===== config.mk =====
export PLATFORM = asap7
export DESIGN_NAME = x_val_joiner
export DESIGN_NICKNAME = d
export VERILOG_FILES = /design/src/rtl/x_val_joiner.sv
export SDC_FILE = /design/constraint.sdc
export NUM_CORES = 2
export LEC_CHECK = 0
export BUFFER_PORTS_ARGS = -buffer_cell BUFx4_ASAP7_75t_R
export CORE_ASPECT_RATIO = 0.5
export CORE_MARGIN = 1
export CORE_UTILIZATION = 45
export CORNER = TC
export CTS_CLUSTER_DIAMETER = 30
export DETAILED_ROUTE_END_ITERATION = 8
export PLACE_DENSITY_LB_ADDON = 0.15
export SLEW_MARGIN = 20
export SYNTH_ARGS = -nofsm -noshare
export SYNTH_HDL_FRONTEND = slang
export SYNTH_SLANG_ARGS = --single-unit

===== constraint.sdc =====
# times in ps, capacitances in fF
create_clock -name clk -period 480 [get_ports clk]
set_input_delay 48 -clock clk [delete_from_list [all_inputs] [get_ports clk]]
set_output_delay 48 -clock clk [all_outputs]
set_load 10 [all_outputs]

===== src/rtl/x_val_joiner.sv =====
// x_val_joiner: buffers the x value stream and the matrix nonzero stream in two
// independent circular FIFOs and emits one registered (val, x, row_end) triple
// per cycle whenever both FIFOs hold an entry and downstream is not stalled.
module x_val_joiner #(
  parameter int DEPTH      = 16,
  parameter int LOG2_DEPTH = 4,
  parameter int AF_MARGIN  = 4
) (
  input  logic        clk,
  input  logic        rst,
  input  logic        push_x,
  input  logic [63:0] x_val,
  output logic        x_stall,
  input  logic        push_val,
  input  logic [63:0] val,
  input  logic        row_end,
  output logic        val_almost_full,
  output logic        out_push,
  output logic [63:0] out_val,
  output logic [63:0] out_x,
  output logic        out_row_end,
  input  logic        out_stall,
  output logic        overflow,
  output logic [31:0] pair_count
);

  localparam int CW = LOG2_DEPTH + 1;

  // x FIFO storage and bookkeeping
  logic [63:0]           x_mem [DEPTH];
  logic [LOG2_DEPTH-1:0] x_wp, x_rp;
  logic [CW-1:0]         x_cnt, x_cnt_nxt;
  logic                  x_full, x_empty, x_wr, x_rd, x_drop;

  // val FIFO storage: row_end travels with its value in bit 64
  logic [64:0]           v_mem [DEPTH];
  logic [LOG2_DEPTH-1:0] v_wp, v_rp;
  logic [CW-1:0]         v_cnt, v_cnt_nxt;
  logic                  v_full, v_empty, v_wr, v_rd, v_drop;

  logic                  join_go;

  // Flags, join decision, push acceptance and next occupancy for both FIFOs
  always_comb begin
    x_full    = (x_cnt == CW'(DEPTH));
    x_empty   = (x_cnt == '0);
    v_full    = (v_cnt == CW'(DEPTH));
    v_empty   = (v_cnt == '0);
    join_go   = !x_empty && !v_empty && !out_stall;
    x_rd      = join_go;
    v_rd      = join_go;
    // A push on a full FIFO is still accepted when that FIFO pops in the same cycle
    x_wr      = push_x   && (!x_full || x_rd);
    v_wr      = push_val && (!v_full || v_rd);
    x_drop    = push_x   && !x_wr;
    v_drop    = push_val && !v_wr;
    x_cnt_nxt = x_cnt + CW'(x_wr) - CW'(x_rd);
    v_cnt_nxt = v_cnt + CW'(v_wr) - CW'(v_rd);
  end

  // FIFO RAM writes (storage needs no reset; pointers and counts gate visibility)
  always_ff @(posedge clk) begin
    if (x_wr) x_mem[x_wp] <= x_val;
    if (v_wr) v_mem[v_wp] <= {row_end, val};
  end

  // Pointers, occupancy counts, almost-full flags and sticky overflow
  always_ff @(posedge clk or negedge rst) begin
    if (!rst) begin
      x_wp            <= '0;
      x_rp            <= '0;
      x_cnt           <= '0;
      v_wp            <= '0;
      v_rp            <= '0;
      v_cnt           <= '0;
      x_stall         <= 1'b0;
      val_almost_full <= 1'b0;
      overflow        <= 1'b0;
    end else begin
      if (x_wr) x_wp <= x_wp + LOG2_DEPTH'(1);
      if (x_rd) x_rp <= x_rp + LOG2_DEPTH'(1);
      if (v_wr) v_wp <= v_wp + LOG2_DEPTH'(1);
      if (v_rd) v_rp <= v_rp + LOG2_DEPTH'(1);
      x_cnt           <= x_cnt_nxt;
      v_cnt           <= v_cnt_nxt;
      x_stall         <= (x_cnt_nxt >= CW'(DEPTH - AF_MARGIN));
      val_almost_full <= (v_cnt_nxt >= CW'(DEPTH - AF_MARGIN));
      if (x_drop || v_drop) overflow <= 1'b1;
    end
  end

  // Output register: capture both FIFO heads on a join, otherwise hold data
  always_ff @(posedge clk or negedge rst) begin
    if (!rst) begin
      out_push    <= 1'b0;
      out_val     <= '0;
      out_x       <= '0;
      out_row_end <= 1'b0;
      pair_count  <= '0;
    end else begin
      out_push <= join_go;
      if (join_go) begin
        out_x       <= x_mem[x_rp];
        out_val     <= v_mem[v_rp][63:0];
        out_row_end <= v_mem[v_rp][64];
        pair_count  <= pair_count + 32'd1;
      end
    end
  end

endmodule


==> impl_metrics.ini <==
[detailed_routing]
routed_via_density = 7.89
route.layer.m2.wl_um = 14500
detail-route-antenna-nets = 0
m4_length_um = 2020
final_routed_drc_violation_total = 0
wl_m3_um = 16600
via_count = 99701
postRouteWirelength_um = 33800
initialDrtViolationCount = 1982
detailedRoute.firstPassIterationCount = 4
wl_per_cell_um = 2.68

[synthesis]
largest_family_of_logic_cells_by_synthesized_area = compound AO/OA/AOI/OAI gates
ys_warn_count = 1
synth.ff_latch_count = 2255
library_cell_occupying_the_most_area_in_the_post_synthesis_netlist = DFFHQNx1
yosysMostFrequentCell = AO21x1
synth_top_cells_by_area = DFFHQNx1, AO21x1, NOR2x1
synth.cells.most_frequent = AO21x1, DFFHQNx1, NOR2x1, BUFx2, INVx1
seq_area_frac_synth_pct = 45.4
synth_area_per_cell_um2 = 0.127
synth_fa_ha_area_share_pct = 0.0275
synth_compound_gate_area_share_pct = 25.1
synthSimpleGateAreaFrac_pct = 21.8
post-synth-top-area-fraction_pct = 40.5
synth_area_um2 = 1490
asr_flop_ratio_synth_pct = 8.47
synthXorXnorAreaFrac_pct = 0.488
synthDistinctLibCells = 30
postSynth.topFlopCell = DFFHQNx1
netlist_instances = 11674

[power_and_ir_drop]
clock_power_share_pct = 14.4
cellLeakagePower_nw = 1300
power.internal_mw = 21.8
vdd_drop_max_uv = 9440
power.share.sequential_pct = 39.4
switchingPower_mw = 11.1
combinationalPowerShare_pct = 46.2
pwr_per_cell_area_nw_per_um2 = 20500
power_switching_share_pct = 33.8

[timing]
finClkSkew_ps = 22.7
maximum_clock_rate_ghz = 2.10
slew_violations = 0
grt_setup_unrepaired = no
timing_hold_violations_final = 0
tightestPinTransition_ps = 244
setup_total_neg_slack_ps = 0
timing.final.setup_violations = 0
worst_slew_margin_rel_pct = 23.9
min_period_over_period_pct = 99.0
post-route-min-period_ps = 475

[placed_design]
globalplace.congestion = 0.547
dp.final_hpwl_um = 19800
place.port_buffers = 298
post-place-cells = 11933

[global_route]
grt_max_degree = 169
grt_overflow_total = 0
grt_first_pass_wirelength_um = 50500
track_usage_pct = 11.1
via_count_of_the_first_global_routing_pass = 88021

[clocking]
clkSlewWorstSetupHoldPaths_ps = 20
tritoncts_num_sinks = 2255
cts_max_level = 3
insertion_delay_ps = 121
cts_setup_buffers = 0
cts-root-buf = BUFx16f
cts_tree = done
cts_made_buffers = 108
clock_path_buffers = 3

[cells_and_area]
non_filler_instance_count_after_layout = 12641
flow.area_growth_from_synthesis_pct = 7.85
multi_input_area_um2 = 704
finalNetCount = 12154
area.sequential_um2 = 674
num_antenna_cells = 0
final.fill_count = 16721
share_of_cells_above_drive_strength_1_pct = 23.6

[setup_path]
worst-endpoint-required_ps = 586
startpoint_type = flop
path_class = reg2reg
timing.critical_path.to_type = flop
path_max_fanout = 56
cp_data_arrival_time_ps = 581

[floorplan]
coreArea_um2 = 3290
num_rows = 150
dieWidth_um = 83.3
initial_utilization_pct = 45.2
pin_count = 299
chipHeight_um = 42.6
die_area_um2 = 3550

[job]
max-cap-violations = 0

[status]
outcome = finished clean

[worst_hold_path]
holdCritPathClass = in2reg
flip-flops by register name (all words and copies together) (netlist names), 5 cells and up:
signal	count
out_x	64
v_cnt	5
v_mem	1040
x_mem	1024
out_val	64
pair_count	32
x_cnt	5
cell usage in the layout, fill, tap and decap left out, drive strengths merged, types with 8 or more instances in the layout:
cell type / n
AND3: 166
AND5: 9
OR4: 8
AND2: 534
OA211: 518
BUF: 1241
INV: 760
OR2: 9
OA21: 454
XNOR2: 44
NAND2: 584
OR3: 350
DFFASRHQN: 191
OAI21: 264
AND4: 19
TIEHI: 191
AO21: 2683
DFFHQN: 2064
NOR2: 2010
power groups by stage:
stage | logic [mW] | clock network, mW | registers [mW]
after floorplan | 13.3 | 0 | 13.0
after global placement | 14.8 | 0 | 13.2
after detailed placement | 14.9 | 0 | 13.2
after CTS | 15.2 | 4.79 | 13.0
after global routing | 16.0 | 4.95 | 13.1
final | 15.2 | 4.75 | 13.0
what timing repair did:
item,in CTS,in global routing
endpoints found under the hold margin,2251,0
gates resized for setup,0,1
endpoints found under the setup margin,0,2
hold buffers,501,0
kinds of logic after synthesis:
group           Yosys count
flops                  2255
other cells               1
compound gates         3921
xor+xnor                 45
fa+ha+maj                 2
buf+inv                1756
simple gates           3694
critical path, stage by stage (launching register included):
cell and delay (ps):
DFFASRHQNx1 61, BUFx3 28, AND4x1 22, OA211x2 37, NOR2x1 17, BUFx3 36
AND3x1 39, AND3x1 45, BUFx24 36, NOR2x1 31, AO21x1 28
through the flow:
step	hold slack [ps]	power, mW	util (%)	instance area [um2]	worst slack, ps
after floorplan	26.8	26.3	-	1490	37.6
after CTS	0.493	33.0	48.7	1600	21.7
after global routing	13.9	34.0	48.7	1600	2.16
final	24.3	32.9	48.7	1600	4.76
after detailed placement	59.6	28.1	45.7	1500	36.2
after global placement	59.4	28.0	45.7	1500	36.5
layout make-up:
class | count | share of cell area (%)
multi-input combinational | 7662 | 43.9
sequential | 2255 | 42.1
timing repair buffer | 1089 | 6.67
clock buffer | 152 | 3.55
tie | 191 | 0.521
clock inverter | 53 | 0.369
tap | 528 | 0.960
inverter | 711 | 1.96
routing by layer:
metal	global-route usage, %	up-vias	part of all wire [%]
M7	0	-	0
M6	0	0	0
M5	1.55	0	2.2
M4	1.29	471	6.0
M3	23.3	4023	49
M2	27.5	56306	43
M1	-	38901	-
final timing paths:
| kind | start | endpoint | slack, ps | cells past startpoint |
|---|---|---|---|---|
| hold / removal | x_val[46] | x_mem[9][46] | 24 | 4 |
| min in group asynchronous | rst | out_x[28] | 41 | 6 |
| setup / recovery | x_cnt[1] | x_mem[8][29] | 5 | 10 |
| setup reg to reg | x_cnt[1] | x_mem[8][29] | 5 | 10 |
| hold reg to reg | v_mem[15][54] | v_mem[15][54] | 66 | 2 |
| max in group asynchronous | rst | v_rp[3] | 267 | 7 |
No activity file was read; power rests on OpenSTA's default activity.
